### src/rtl/accum_feeder.sv
// accum_feeder: streams row-major operand words from a synchronous-read buffer
// to the accumulator, framing each row with first/last. Optional macro: ACCUM_FEEDER_PAUSE_EN.
module accum_feeder #(
  parameter int DATAW = 32,
  parameter int ADDRW = 10,
  parameter int LENW  = 8,
  parameter int RDLAT = 1
) (
  input  logic             clk,
  input  logic             rst,
  input  logic             start,
  input  logic [ADDRW-1:0] base_addr,
  input  logic [LENW-1:0]  row_len,
  input  logic [LENW-1:0]  num_rows,
`ifdef ACCUM_FEEDER_PAUSE_EN
  input  logic             pause,
`endif
  output logic             rd_en,
  output logic [ADDRW-1:0] rd_addr,
  input  logic [DATAW-1:0] rd_data,
  output logic [DATAW-1:0] data,
  output logic             ivalid,
  output logic             first,
  output logic             last,
  output logic             busy,
  output logic             done,
  output logic [1:0]       state_dbg
);

  localparam logic [1:0] S_IDLE  = 2'd0;
  localparam logic [1:0] S_ISSUE = 2'd1;
  localparam logic [1:0] S_DRAIN = 2'd2;

  logic [1:0]       state_q, state_d;
  logic             busy_q, busy_d;
  logic             done_q, done_d;
  logic             empty_q, empty_d;
  logic [ADDRW-1:0] addr_q, addr_d;
  logic [LENW-1:0]  len_q, len_d;
  logic [LENW-1:0]  rows_q, rows_d;
  logic [LENW-1:0]  col_q, col_d;
  logic [LENW-1:0]  row_q, row_d;

  logic [RDLAT-1:0] tv_q, tf_q, tl_q;
  logic [DATAW-1:0] data_q;
  logic             ivalid_q, first_q, last_q;

  logic             pause_w;
  logic             issue_w;
  logic             col_last_w;
  logic             row_last_w;
  logic             early_busy_w;
  logic             final_cap_w;

`ifdef ACCUM_FEEDER_PAUSE_EN
  assign pause_w = pause;
`else
  assign pause_w = 1'b0;
`endif

  assign issue_w    = (state_q == S_ISSUE) && !pause_w;
  assign col_last_w = (col_q == len_q - LENW'(1));
  assign row_last_w = (row_q == rows_q - LENW'(1));

  // Any read still in flight ahead of the stage that feeds the output register.
  always_comb begin
    early_busy_w = 1'b0;
    for (int i = 0; i < RDLAT - 1; i++) begin
      early_busy_w = early_busy_w | tv_q[i];
    end
  end

  // In DRAIN no new reads start, so the oldest tag with nothing behind it is the final beat.
  assign final_cap_w = (state_q == S_DRAIN) && tv_q[RDLAT-1] && !early_busy_w;

  always_comb begin
    state_d = state_q;
    busy_d  = busy_q;
    done_d  = 1'b0;
    empty_d = empty_q;
    addr_d  = addr_q;
    len_d   = len_q;
    rows_d  = rows_q;
    col_d   = col_q;
    row_d   = row_q;
    case (state_q)
      S_IDLE: begin
        if (start) begin
          len_d   = row_len;
          rows_d  = num_rows;
          addr_d  = base_addr;
          col_d   = '0;
          row_d   = '0;
          busy_d  = 1'b1;
          empty_d = (row_len == '0) || (num_rows == '0);
          state_d = ((row_len == '0) || (num_rows == '0)) ? S_DRAIN : S_ISSUE;
        end
      end
      S_ISSUE: begin
        if (issue_w) begin
          addr_d = addr_q + ADDRW'(1);
          if (col_last_w) begin
            col_d = '0;
            row_d = row_q + LENW'(1);
            if (row_last_w) begin
              state_d = S_DRAIN;
            end
          end else begin
            col_d = col_q + LENW'(1);
          end
        end
      end
      S_DRAIN: begin
        if (done_q) begin
          state_d = S_IDLE;
          busy_d  = 1'b0;
          empty_d = 1'b0;
        end else if (empty_q || final_cap_w) begin
          done_d = 1'b1;
        end
      end
      default: begin
        state_d = S_IDLE;
        busy_d  = 1'b0;
      end
    endcase
  end

  always_ff @(posedge clk or posedge rst) begin
    if (rst) begin
      state_q <= S_IDLE;
      busy_q  <= 1'b0;
      done_q  <= 1'b0;
      empty_q <= 1'b0;
      addr_q  <= '0;
      len_q   <= '0;
      rows_q  <= '0;
      col_q   <= '0;
      row_q   <= '0;
    end else begin
      state_q <= state_d;
      busy_q  <= busy_d;
      done_q  <= done_d;
      empty_q <= empty_d;
      addr_q  <= addr_d;
      len_q   <= len_d;
      rows_q  <= rows_d;
      col_q   <= col_d;
      row_q   <= row_d;
    end
  end

  // Tags ride alongside each read so they line up with rd_data RDLAT cycles later.
  always_ff @(posedge clk or posedge rst) begin
    if (rst) begin
      tv_q <= '0;
      tf_q <= '0;
      tl_q <= '0;
    end else begin
      tv_q[0] <= issue_w;
      tf_q[0] <= (col_q == '0);
      tl_q[0] <= col_last_w;
      for (int i = 1; i < RDLAT; i++) begin
        tv_q[i] <= tv_q[i-1];
        tf_q[i] <= tf_q[i-1];
        tl_q[i] <= tl_q[i-1];
      end
    end
  end

  // Output stream has no backpressure: a beat is consumed in every cycle ivalid=1.
  always_ff @(posedge clk or posedge rst) begin
    if (rst) begin
      data_q   <= '0;
      ivalid_q <= 1'b0;
      first_q  <= 1'b0;
      last_q   <= 1'b0;
    end else begin
      ivalid_q <= tv_q[RDLAT-1];
      first_q  <= tv_q[RDLAT-1] & tf_q[RDLAT-1];
      last_q   <= tv_q[RDLAT-1] & tl_q[RDLAT-1];
      if (tv_q[RDLAT-1]) begin
        data_q <= rd_data;
      end
    end
  end

  assign rd_en     = issue_w;
  assign rd_addr   = addr_q;
  assign data      = data_q;
  assign ivalid    = ivalid_q;
  assign first     = first_q;
  assign last      = last_q;
  assign busy      = busy_q;
  assign done      = done_q;
  assign state_dbg = state_q;

endmodule

### config.mk
export PLATFORM = ihp-sg13g2
export DESIGN_NAME = accum_feeder
export DESIGN_NICKNAME = d
export VERILOG_FILES = /design/src/rtl/accum_feeder.sv
export SDC_FILE = /design/constraint.sdc
export NUM_CORES = 1
export LEC_CHECK = 0
export CAP_MARGIN = 10
export CORE_MARGIN = 20
export CORE_UTILIZATION = 56
export CTS_CLUSTER_SIZE = 6
export DETAILED_ROUTE_END_ITERATION = 7
export DONT_BUFFER_PORTS = 1
export PLACE_DENSITY = 0.89
export SYNTH_ARGS = -nofsm -noshare
export SYNTH_HDL_FRONTEND = slang
export SYNTH_SLANG_ARGS = --single-unit
### constraint.sdc
create_clock -name clk -period 1.9 [get_ports clk]
set_input_delay 0.19 -clock clk [delete_from_list [all_inputs] [get_ports clk]]
set_output_delay 0.19 -clock clk [all_outputs]
set_load 0.05 [all_outputs]
== Yosys cells after proc, flatten, opt, wreduce, memory -nomap -nowiden ==
Index checks and enable logic that the tools add are counted.

* Reductions and logical operators: 15
* Multiplexer cells: 21
* Add/sub/neg operators: 5
* Eq/ne operators: 8
* Bitwise logic cells: 3

{| class="wikitable"
|+ Operator list
! cell !! count
|-
| one-hot mux 8 bit (2 select lines) || 2
|-
| logical NOT 8 bit || 3
|-
| two-way mux 8 bit || 3
|-
| one-hot mux 10 bit (2 select lines) || 1
|-
| adder 8 x 1 -> 8 bit (second input constant) || 2
|-
| equality test 8 bit || 2
|-
| subtractor 8 x 1 -> 8 bit (second input constant) || 2
|-
| adder 10 x 1 -> 10 bit (second input constant) || 1
|-
| two-way mux 10 bit || 1
|-
| two-way mux 2 bit || 5
|-
| AND reduction 3 bit || 3
|-
| inequality test 2 bit (second input constant) || 4
|-
| two-way mux 1 bit || 6
|-
| one-hot mux 2 bit (3 select lines) || 1
|-
| AND reduction 2 bit || 2
|-
| AND reduction 4 bit || 1
|-
| nonzero test 2 bit || 2
|-
| one-hot mux 1 bit (3 select lines) || 1
|-
| bitwise AND 1 bit || 2
|-
| equality test 2 x 1 -> 1 bit (second input constant) || 1
|-
| equality test 2 bit (second input constant) || 1
|-
| logical NOT 2 bit || 1
|-
| logical OR 1 bit || 2
|-
| one-hot mux 1 bit (2 select lines) || 1
|-
| 2 further kinds || 2
|}

* Register bits: 85
* Bits of input ports: 61
* Output and inout bits: 50
* Logic and storage cells: 68

== Longest topological paths before layout ==
Gate-level depths: netlist of run 1.

* Word-level depth: 6
* Depth in mapped cells: 9

== Worst setup path after synthesis of run 1 ==
Ideal clock, no wire load.

* Path type: flip-flop to flip-flop
* From: register state_q[1], in the netlist state_dbg[1]
* To: register row_q[2]
* Stages on the path, launching flop included: 9
* Clock period less this slack: 1,457 ps
* Setup slack: 443 ps
* Required time: 1,778 ps
* Data arrival time: 1,334 ps
* Path through: dfrbpq_1 -> buf_1 -> inv_1 -> nand2_1 -> inv_1 -> buf_1 -> nand2_1 -> a21o_1 -> nand3_1

* Longest elaborated chain between the ends: 3
* Elaborated cells on any way between the ends: 7
* Classes of those cells: eq/ne: 3; mux: 1; reduce/logical: 3

{| class="wikitable"
|+ Ends and longest elaborated chain
! what !! line !! text
|-
| start: declaration || 34 || <nowiki>logic [1:0] state_q, state_d;</nowiki>
|-
| start signal: assignment || 141 || <nowiki>state_q <= state_d;</nowiki>
|-
| equality test 2 x 1 -> 1 bit * || 61 || <nowiki>assign issue_w = (state_q == S_ISSUE) && !pause_w;</nowiki>
|-
| via rd_en || 18 || <nowiki>output logic rd_en,</nowiki>
|-
| inequality test 2 bit (no source line) / nonzero test 2 bit (equally long branches) || n/a ||
|-
| AND reduction 3 bit (no source line) || n/a ||
|-
| end signal: assignment || 149 || <nowiki>row_q <= row_d;</nowiki>
|-
| end: declaration || 42 || <nowiki>logic [LENW-1:0] row_q, row_d;</nowiki>
|}

The timed path passes the listed nets; every way through them passes the cells marked *.
A chain may end at the register's enable or synchronous reset.

== Worst setup path in the final report of run 1 ==
* From: register len_q[1]
* To: register col_q[1]

* Longest elaborated chain between the ends: 4

{| class="wikitable"
|+ Ends and longest elaborated chain
! what !! line !! text
|-
| start: declaration || 39 || <nowiki>logic [LENW-1:0] len_q, len_d;</nowiki>
|-
| start signal: assignment || 146 || <nowiki>len_q <= len_d;</nowiki>
|-
| subtractor 8 x 1 -> 8 bit || 62 || <nowiki>assign col_last_w = (col_q == len_q - LENW'(1));</nowiki>
|-
| equality test 8 bit || 62 ||
|-
| two-way mux 8 bit || 102 || <nowiki>if (col_last_w) begin</nowiki>
|-
| one-hot mux 8 bit (2 select lines) || 86 || <nowiki>case (state_q)</nowiki>
|-
| end signal: assignment || 148 || <nowiki>col_q <= col_d;</nowiki>
|-
| end: declaration || 41 || <nowiki>logic [LENW-1:0] col_q, col_d;</nowiki>
|}

No other way between the ends.

==> results.cfg, run 1 <==
[outcome]
status = finished, violations left
violations = fanout limit

[final_layout]
antennaDiodeCount = 0
nets = 543
mostFrequentLayoutCell = dfrbpq_1
final_util_pct = 70.5
drive_gt1_share_pct = 5.30
fill_cells = 515
synthToLayoutAreaGrowth_pct = 19.3
final_cell_mix = dfrbpq_1, dlygate4sd3_1, mux2_1
fin_area_mm2 = 0.00891
multiInputGateArea_mm2 = 0.00308
seqCellArea_mm2 = 0.00416

[worst_setup_path]
max_stage_delay_ps = 280
worstPathArrival_ps = 1900
required_ps = 2120
crit_fanout = 6
cp-end-kind = register
startpoint = len_q[1]$_DFFE_PP0P_
reg2reg_from = len_q[1]$_DFFE_PP0P_
worstSetupPathType = reg2reg
worstPathCellList = or4_1, xor2_1, a221oi_1, or2_1, o21ai_1, buf_2, buf_1, o21ai_1, a21o_1
cpMaxStageDelayCell = or4_1
setup.worst_path.start_class = register
path_common_cell = o21ai_1

[detailed_routing]
finalWirelength_um = 16000
ant_nets = 0
dr_total_vias = 3249
drc = 0
drt-vias-per-instance = 6.62
drtIter0Drc = 163
dr.pass1.iters = 4
wire_per_inst_um = 32.5

[clock_tree]
clock_path_buffers = 2
numClockSinks = 85
cts_tree = built
h-tree-depth = 4
ctsRootBufferMaster = buf_4
numCtsBuffers = 17
clk_latency_ps = 330
path_clk_slew_ps = 40

[pwr]
internal_power_w = 0.00386
p_switching_w = 0.00132
ir_drop_mv = 14.2
powerDensity_mw_per_mm2 = 581
switching_share_pct = 25.5
p_seq_share_pct = 64.0
p_leak_nw = 306
clkPwrFrac_pct = 21.8
fin_total_pwr_w = 0.00518
combPwrFrac_pct = 14.3

[grt]
grt_pass1_wl_um = 24000
overflow = 0
grt_max_degree = 17
grt_pass1_vias = 3247
antenna_found_initial = 0
grt_usage_pct = 8.95

[floorplanning]
core_region_area_mm2 = 0.0126
dieArea_mm2 = 0.0242
rows = 29
start_util_pct = 59.1
die_w_um = 155
die_y_um = 155
taps = 0
ioPinCount = 111

[synthesis]
yosysWarnings = 1
syn_nets = 450
yosysTopAreaCell = dfrbpq_1
synth_top_area_share_pct = 55.8
synth_area_leaders = dfrbpq_1, mux2_1, o21ai_1, nor2_1, xnor2_1
synth-seq-cells = 85
ys_seq_area_share_pct = 55.8
yosys.cell_types.count = 31
ys.flop_type = dfrbpq_1
avgSynthCellArea_um2 = 19.2
netlist_area_mm2 = 0.00746
syn-instance-count = 389

[flow_run]
cap_viol_max_count = 0

[timing]
drv_slew = 0
relSlewSlack_pct = 82.2
drv_fanout = 1
worst_pin_slew_ps = 446
finalCriticalPeriod_ps = 1680
fin_crit_sh_pct = 88.4
finalSetupViolCount = 0
clock_skew_ps = 5.03
finalHoldViolCount = 0
rsz0062_at_grt = no
fin_tns_setup_ps = 0
max_freq_mhz = 596

[placed_design]
numPortBuffers = 0
dpl_cell_area_mm2 = 0.00760
dpl.hpwl_um = 11300
gp_congestion = 0.533

[worst_hold_path]
hold_class = in2reg
hold_path_startpoint = base_addr[9]
==> per-layer routing <==
layer | track usage [%] | routed length, um | part of all wire, % | vias up
Metal3 | 13.0 | 6730 | 42 | 77
Metal2 | 24.1 | 8760 | 55 | 1532
Metal4 | 0 | 474 | 3.0 | 0
Metal5 | 0 | 0 | 0 | -
Metal1 | - | - | - | 1640
==> state kept, by name (all words and copies together), names as in the netlist, 2 cells and up <==
register and cells:
rd_addr 10, col_q 8, state_dbg 2, data 32
row_q 8, rows_q 8, len_q 8
==> cells by family after synthesis <==
logic type / count (synthesis) / share of synthesized area, %
AOI/OAI and AO/OA: 70 / 9.50
xor gates and xnor gates: 16 / 3.11
buffers and inverters: 33 / 2.97
DFF: 85 / 55.8
muxes: 50 / 12.2
and+or+nand+nor: 135 / 16.5
==> worst max-delay path: cells and delay by family, from the launching register on <==
family | cells | cell delay [ps]
compound gates | 4 | 540
xor+xnor | 1 | 120
buf+inv | 2 | 230
flops | 1 | 230
simple gates | 2 | 440
==> synthesized netlist by cell type (all sizes together), types with 11 or more instances <==
library cell and count:
and2 13, inv 17, a21oi 16, nor4 12, nand2 20, nor2b 13
nor2 28, nor3 14, o21ai 29, nand3 11, a22oi 12, mux2 50
dfrbpq 85, buf 16, xnor2 11
==> cell type report <==
type | count | area share [%]
Timing Repair Buffer | 90 | 12.6
Inverter | 17 | 1.04
Multi-Input combinational cell | 271 | 34.6
Clock buffer | 17 | 4.40
Sequential cell | 85 | 46.8
Clock inverter | 11 | 0.672
==> what timing repair did <==
item	CTS	global route
resized for setup	0	0
hold buffers	50	0
setup endpoints to repair	0	2
endpoints found under the hold margin	50	0
setup buffers	0	5
==> per-stage QoR <==
step	worst slack [ps]	cells	hold WS, ps
2_1_floorplan	30.8	389	191
3_3_place_gp	237	408	251
3_5_place_dp	154	408	263
4_1_cts	139	486	2.44
5_1_grt	89.2	491	13.4
6_report	221	491	15.2
==> path summary, 6_finish.rpt <==
path | endpoint | slack [ps] | depth (start not counted)
worst max-delay path | col_q[1]$_DFFE_PP0P_ | 220 | 9
worst min-delay path | rd_addr[9]$_DFFE_PP0P_ | 20 | 2
worst max register to register | col_q[1]$_DFFE_PP0P_ | 220 | 9
worst min register to register | last$_DFF_PP0_ | 270 | 1
max in group asynchronous | len_q[2]$_DFFE_PP0P_ | 1260 | 3
min in group asynchronous | busy$_DFFE_PP0P_ | 90 | 1
==> power by group through the flow <==
stage	sequential [W]	clock (W)	combinational, W
final	0.00331	0.00113	0.000738
after global routing	0.00335	0.00121	0.000821
after CTS	0.00332	0.00113	0.000723
after detailed placement	0.00334	0	0.000651
after global placement	0.00332	0	0.000618
after floorplan	0.00324	0	0.000573
(Power assumes the default switching activity.)
==> run 2: changes to the inputs <==
--- a/config.mk
+++ b/config.mk
@@ -5,6 +5,7 @@
 export SDC_FILE = /design/constraint.sdc
 export NUM_CORES = 1
 export LEC_CHECK = 0
+export ABC_AREA = 1
 export CAP_MARGIN = 10
 export CORE_MARGIN = 20
 export CORE_UTILIZATION = 56
==> run 2 against run 1 <==
- the flow still finishes with violations (fanout limit)
- design area increased by 0.41%
- synthesized area is 0.61% lower
- sequential cell count is the same
- critical path depth down 4
- register-to-register slack better by 99 ps
- clock skew rose by 4.7 ps
- die area is 0.45% lower
- first-iteration DRC count rose by 33%
- synthesized cell count grew 10%
- clock-buffer cell count stayed put
- largest cell class unchanged
==> results.cfg, run 2 <==
[clock_tree]
numCtsBuffers = 17
cts_tree = built
h-tree-depth = 4
numClockSinks = 85
clock_path_buffers = 2
clk_latency_ps = 340
path_clk_slew_ps = 40
cts_setup_buffers = 0
ctsRootBufferMaster = buf_4

[worst_setup_path]
cp-end-kind = output pin
crit_fanout = 7
setup.worst_path.start_class = register
required_ps = 1710
worstPathArrival_ps = 1470
worstSetupPathType = reg2out

[timing]
finalCriticalPeriod_ps = 1660
fin_tns_setup_ps = 0
fin_crit_sh_pct = 87.2
clock_skew_ps = 9.71
worst_pin_slew_ps = 336
relSlewSlack_pct = 86.6
rsz0062_at_grt = no
drv_slew = 0
max_freq_mhz = 603
drv_fanout = 1
finalSetupViolCount = 0
finalHoldViolCount = 0

[detailed_routing]
wire_per_inst_um = 29.7
drc = 0
drt-vias-per-instance = 6.02
finalWirelength_um = 16000
drtIter0Drc = 217
ant_nets = 0
dr.pass1.iters = 4
dr_total_vias = 3237

[final_layout]
antennaDiodeCount = 0
nets = 590
mostFrequentLayoutCell = dfrbpq_1
synthToLayoutAreaGrowth_pct = 20.5
multiInputGateArea_mm2 = 0.00289
seqCellArea_mm2 = 0.00416
drive_gt1_share_pct = 5.58
largest_reg_flops = 32
final_cell_mix = dfrbpq_1, nand2_1, dlygate4sd3_1
fill_cells = 513
fin_area_mm2 = 0.00894

[grt]
overflow = 0
grt_pass1_wl_um = 22800
grt_pass1_vias = 3146
antenna_found_initial = 0
grt_usage_pct = 8.63
grt_max_degree = 17

[synthesis]
synth_common_cells = dfrbpq_1, nand2_1, nor2_1
syn-instance-count = 428
avgSynthCellArea_um2 = 17.3
yosys.cell_types.count = 26
ys.flop_type = dfrbpq_1
syn_nets = 489
yosysMostFrequentCell = dfrbpq_1
yosysTopAreaCell = dfrbpq_1
ys_seq_area_share_pct = 56.1
synth_top_area_share_pct = 56.1
synth-seq-cells = 85
yosysWarnings = 1
synth_area_leaders = dfrbpq_1, mux2_1, nand2_1, nor2_1, inv_1
netlist_area_mm2 = 0.00742

[pwr]
ir_drop_mv = 11.9
powerDensity_mw_per_mm2 = 836
p_leak_nw = 302

[floorplanning]
start_util_pct = 59.0
taps = 0
core_region_area_mm2 = 0.0126
ioPinCount = 111
die_y_um = 155
die_w_um = 155
rows = 29
dieArea_mm2 = 0.0241

[placed_design]
dpl_cell_area_mm2 = 0.00758
numPortBuffers = 0
gp_congestion = 0.584
dpl.hpwl_um = 10900

[outcome]
violations = fanout limit
status = finished, violations left

[worst_hold_path]
hold_class = in2reg

[flow_run]
cap_viol_max_count = 0
## run 2: cell types whose count changed after synthesis, moves of 7 or more
cell,previous run,this run
and2_1,13,2
nor2_1,28,47
mux2_1,49,38
inv_1,17,43
nand2_1,20,76
nor2b_1,13,6
o21ai_1,29,12
a21o_1,10,2
nand3_1,11,22
## run 2: layout make-up
cell class | instances | area share (%)
Timing Repair Buffer | 94 | 13.3
Sequential cell | 85 | 46.6
Clock buffer | 17 | 4.38
Inverter | 44 | 2.74
Multi-Input combinational cell | 287 | 32.3
Clock inverter | 11 | 0.670
## run 2: logic make-up (layout without fill, tap and decap cells)
logic type / after synthesis / count (layout) / synth area share, %
xor gates and xnor gates: 18 / 18 / 3.52
muxes: 38 / 38 / 9.29
AOI/OAI and AO/OA: 45 / 45 / 5.89
and+or+nand+nor: 186 / 186 / 20.2
buffers and inverters: 56 / 166 / 4.94
DFF: 85 / 85 / 56.1
## run 2: where the power goes
part	switching (W)	internal (W)
Sequential	0.00113	0.00342
Clock	0.000487	0.000653
Combinational	0.000975	0.000803
Total	0.00260	0.00488
## run 2: repair_timing
action,4_1_cts,5_1_grt
hold buffers,53,3
resized for setup,0,0
endpoints found under the hold margin,53,3
endpoints found under the setup margin,0,0
## run 2: critical path: stages, from the launching register on
cell and delay, ps:
dfrbpq_1 250, inv_1 170, nor2_1 100, buf_1 170, buf_1 180, buf_1 260
## run 2: metal layers
layer	routed length (um)	vias to the layer above	GRT usage [%]
Metal1	-	1683	-
Metal2	8350	1460	22.0
Metal3	7100	94	13.5
Metal4	554	0	0.0193
Metal5	0	-	0
## run 2: final timing paths
path / start / to / slack, ps / cells after the start
worst max-delay path: state_dbg[0]$_DFFE_PP0P_ / rd_en / 240 / 5
worst min register to register: tl_q$_DFF_PP0_ / last$_DFF_PP0_ / 260 / 2
max in group asynchronous: rst / col_q[5]$_DFFE_PP0P_ / 1070 / 4
worst min-delay path: base_addr[5] / rd_addr[5]$_DFFE_PP0P_ / 60 / 3
worst max register to register: rd_addr[4]$_DFFE_PP0P_ / rd_addr[9]$_DFFE_PP0P_ / 320 / 9
min in group asynchronous: rst / data[21]$_DFFE_PP0P_ / 180 / 1
## run 2: per-stage QoR
stage	setup slack, ps	utilization [%]	total power [W]	cells	hold slack, ps
finish	242	71.1	0.00747	538	55.3
global placement	493	60.3	0.00609	454	247
global route	137	71.1	0.00776	538	27.6
floorplan	30.8	-	0.00576	428	191
detailed placement	373	60.3	0.00619	454	247
CTS	241	70.7	0.00738	535	6.17
==> run 3: changes to the inputs <==
--- a/config.mk
+++ b/config.mk
@@ -5,14 +5,13 @@
 export SDC_FILE = /design/constraint.sdc
 export NUM_CORES = 1
 export LEC_CHECK = 0
-export ABC_AREA = 1
 export CAP_MARGIN = 10
 export CORE_MARGIN = 20
-export CORE_UTILIZATION = 56
+export CORE_UTILIZATION = 35
 export CTS_CLUSTER_SIZE = 6
 export DETAILED_ROUTE_END_ITERATION = 7
 export DONT_BUFFER_PORTS = 1
-export PLACE_DENSITY = 0.89
+export PLACE_DENSITY = 0.63
 export SYNTH_ARGS = -nofsm -noshare
 export SYNTH_HDL_FRONTEND = slang
 export SYNTH_SLANG_ARGS = --single-unit
==> run 3 against run 2 <==
- the flow still finishes with violations (fanout limit)
- critical path type is now reg2reg
- first-iteration DRC count is 17% lower
- clock-buffer cell count stayed put
- die area is 44% higher
- sequential power is 27% lower
- total power is 22% lower
- worst hold slack worse by 50 ps
- combinational power is 61% lower
- design area is 3.3% lower
- final cell count is 16% lower
- fmax is 4.7% lower
- sequential share of layout area is 1.6 points higher
- core utilization is 29 points lower
==> results.cfg, run 3 (synthesis gave the netlist of run 1 again) <==
[pwr]
clkPwrFrac_pct = 31.6
switching_share_pct = 24.1
internal_power_w = 0.00444
fin_total_pwr_w = 0.00586
p_seq_share_pct = 56.5
powerDensity_mw_per_mm2 = 677
combPwrFrac_pct = 11.9
ir_drop_mv = 6.80
p_switching_w = 0.00141
p_leak_nw = 792

[worst_setup_path]
ff2ff_path_depth = 8
reg2reg_from = len_q[1]$_DFFE_PP0P_
startpoint = len_q[1]$_DFFE_PP0P_
crit_fanout = 7
required_ps = 2070
worstPathArrival_ps = 1910
worstReg2RegEnd = col_q[6]$_DFFE_PP0P_
cp-end-kind = register
rrSetupSlack_ps = 160
worstSetupPathType = reg2reg
setup.worst_path.start_class = register

[clock_tree]
path_clk_slew_ps = 30
h-tree-depth = 4
clk_latency_ps = 290
ctsRootBufferMaster = buf_8
numCtsBuffers = 17
cts_tree = built
clock_path_buffers = 2
cts_setup_buffers = 0
numClockSinks = 85

[floorplanning]
rows = 37
ioPinCount = 111
core_region_area_mm2 = 0.0203
taps = 0
start_util_pct = 36.7
die_w_um = 186
die_y_um = 186
dieArea_mm2 = 0.0346

[final_layout]
seqCellArea_mm2 = 0.00416
synthToLayoutAreaGrowth_pct = 15.8
nets = 504
largest_reg_flops = 32
mostFrequentLayoutCell = dfrbpq_1
antennaDiodeCount = 0
drive_gt1_share_pct = 5.31
final_cell_mix = dfrbpq_1, mux2_1, buf_1
fin_area_mm2 = 0.00865
multiInputGateArea_mm2 = 0.00308
fill_cells = 1187
final_cells = 452

[detailed_routing]
dr_total_vias = 2982
wire_per_inst_um = 33.3
drt-vias-per-instance = 6.60
finalWirelength_um = 15100
ant_nets = 0
drc = 0
drtIter0Drc = 181
dr.pass1.iters = 4

[grt]
grt_usage_pct = 5.78
grt_max_degree = 17
antenna_found_initial = 0
grt_pass1_vias = 3085
grt_pass1_wl_um = 22300
overflow = 0

[flow_run]
cap_viol_max_count = 0

[timing]
relSlewSlack_pct = 82.1
worst_pin_slew_ps = 448
drv_fanout = 1
finalCriticalPeriod_ps = 1740
drv_slew = 0
clock_skew_ps = 11.1
finalHoldViolCount = 0
finalSetupViolCount = 0
fin_crit_sh_pct = 91.6
fin_tns_setup_ps = 0
rsz0062_at_grt = no
max_freq_mhz = 575

[worst_hold_path]
hold_path_end = rows_q[6]$_DFFE_PP0P_
hold_class = in2reg
hold_path_startpoint = num_rows[6]
hold_depth = 2

[outcome]
status = finished, violations left
violations = fanout limit

[placed_design]
dpl_cell_area_mm2 = 0.00761
numPortBuffers = 0
dp_cells = 410
gp_congestion = 0.493
dpl.hpwl_um = 11700
[run 3: through the flow]
| step | utilization (%) | hold WS [ps] | worst slack [ps] |
|---|---|---|---|
| floorplan | - | 191 | 30.8 |
| global placement | 37.4 | 251 | 279 |
| detailed placement | 37.4 | 251 | 172 |
| CTS | 42.3 | 0.749 | 171 |
| global route | 42.5 | 0.213 | 4.29 |
| finish | 42.5 | 5.05 | 160 |
[run 3: worst max-delay path: stages (launching register included)]
cell and delay, ps:
dfrbpq_1 230, or4_1 170, nor3_2 50, nor4_1 230, o21ai_1 200, o21ai_1 340
buf_2 200, o21ai_1 80, a21o_1 120
[run 3: layout make-up]
class / count / share of cell area [%]
inverters: 17 / 1.07
multi-input cells: 271 / 35.6
clock inverters: 11 / 0.693
flip-flops and latches: 85 / 48.2
clock buffers: 17 / 8.67
repair buffers: 51 / 5.79
[run 3: power groups by stage]
stage | combinational (W) | sequential, W | clock (W)
floorplan | 0.000573 | 0.00324 | 0
global placement | 0.000644 | 0.00333 | 0
detailed placement | 0.000669 | 0.00334 | 0
CTS | 0.000692 | 0.00332 | 0.00189
global route | 0.000771 | 0.00335 | 0.00197
finish | 0.000694 | 0.00331 | 0.00185
[run 3: worst max path at each step]
stage                                end  slack, ps
floorplan               busy$_DFFE_PP0P_         30
global placement    col_q[5]$_DFFE_PP0P_        280
detailed placement  col_q[6]$_DFFE_PP0P_        170
CTS                 col_q[6]$_DFFE_PP0P_        170
global route        col_q[5]$_DFFE_PP0P_          4
finish              col_q[6]$_DFFE_PP0P_        160
[run 3: metal layers]
| layer | part of all wire [%] | wire length (um) | GRT usage, % |
|---|---|---|---|
| Metal5 | 0.013 | 2 | 0 |
| Metal4 | 2.3 | 342 | 0.131 |
| Metal2 | 50 | 7490 | 13.9 |
| Metal3 | 48 | 7230 | 9.61 |
[run 3: timing repair]
item,in CTS,in global routing
setup endpoints to repair,0,0
hold endpoints to repair,12,2
hold buffers,12,2
gates resized for setup,0,0
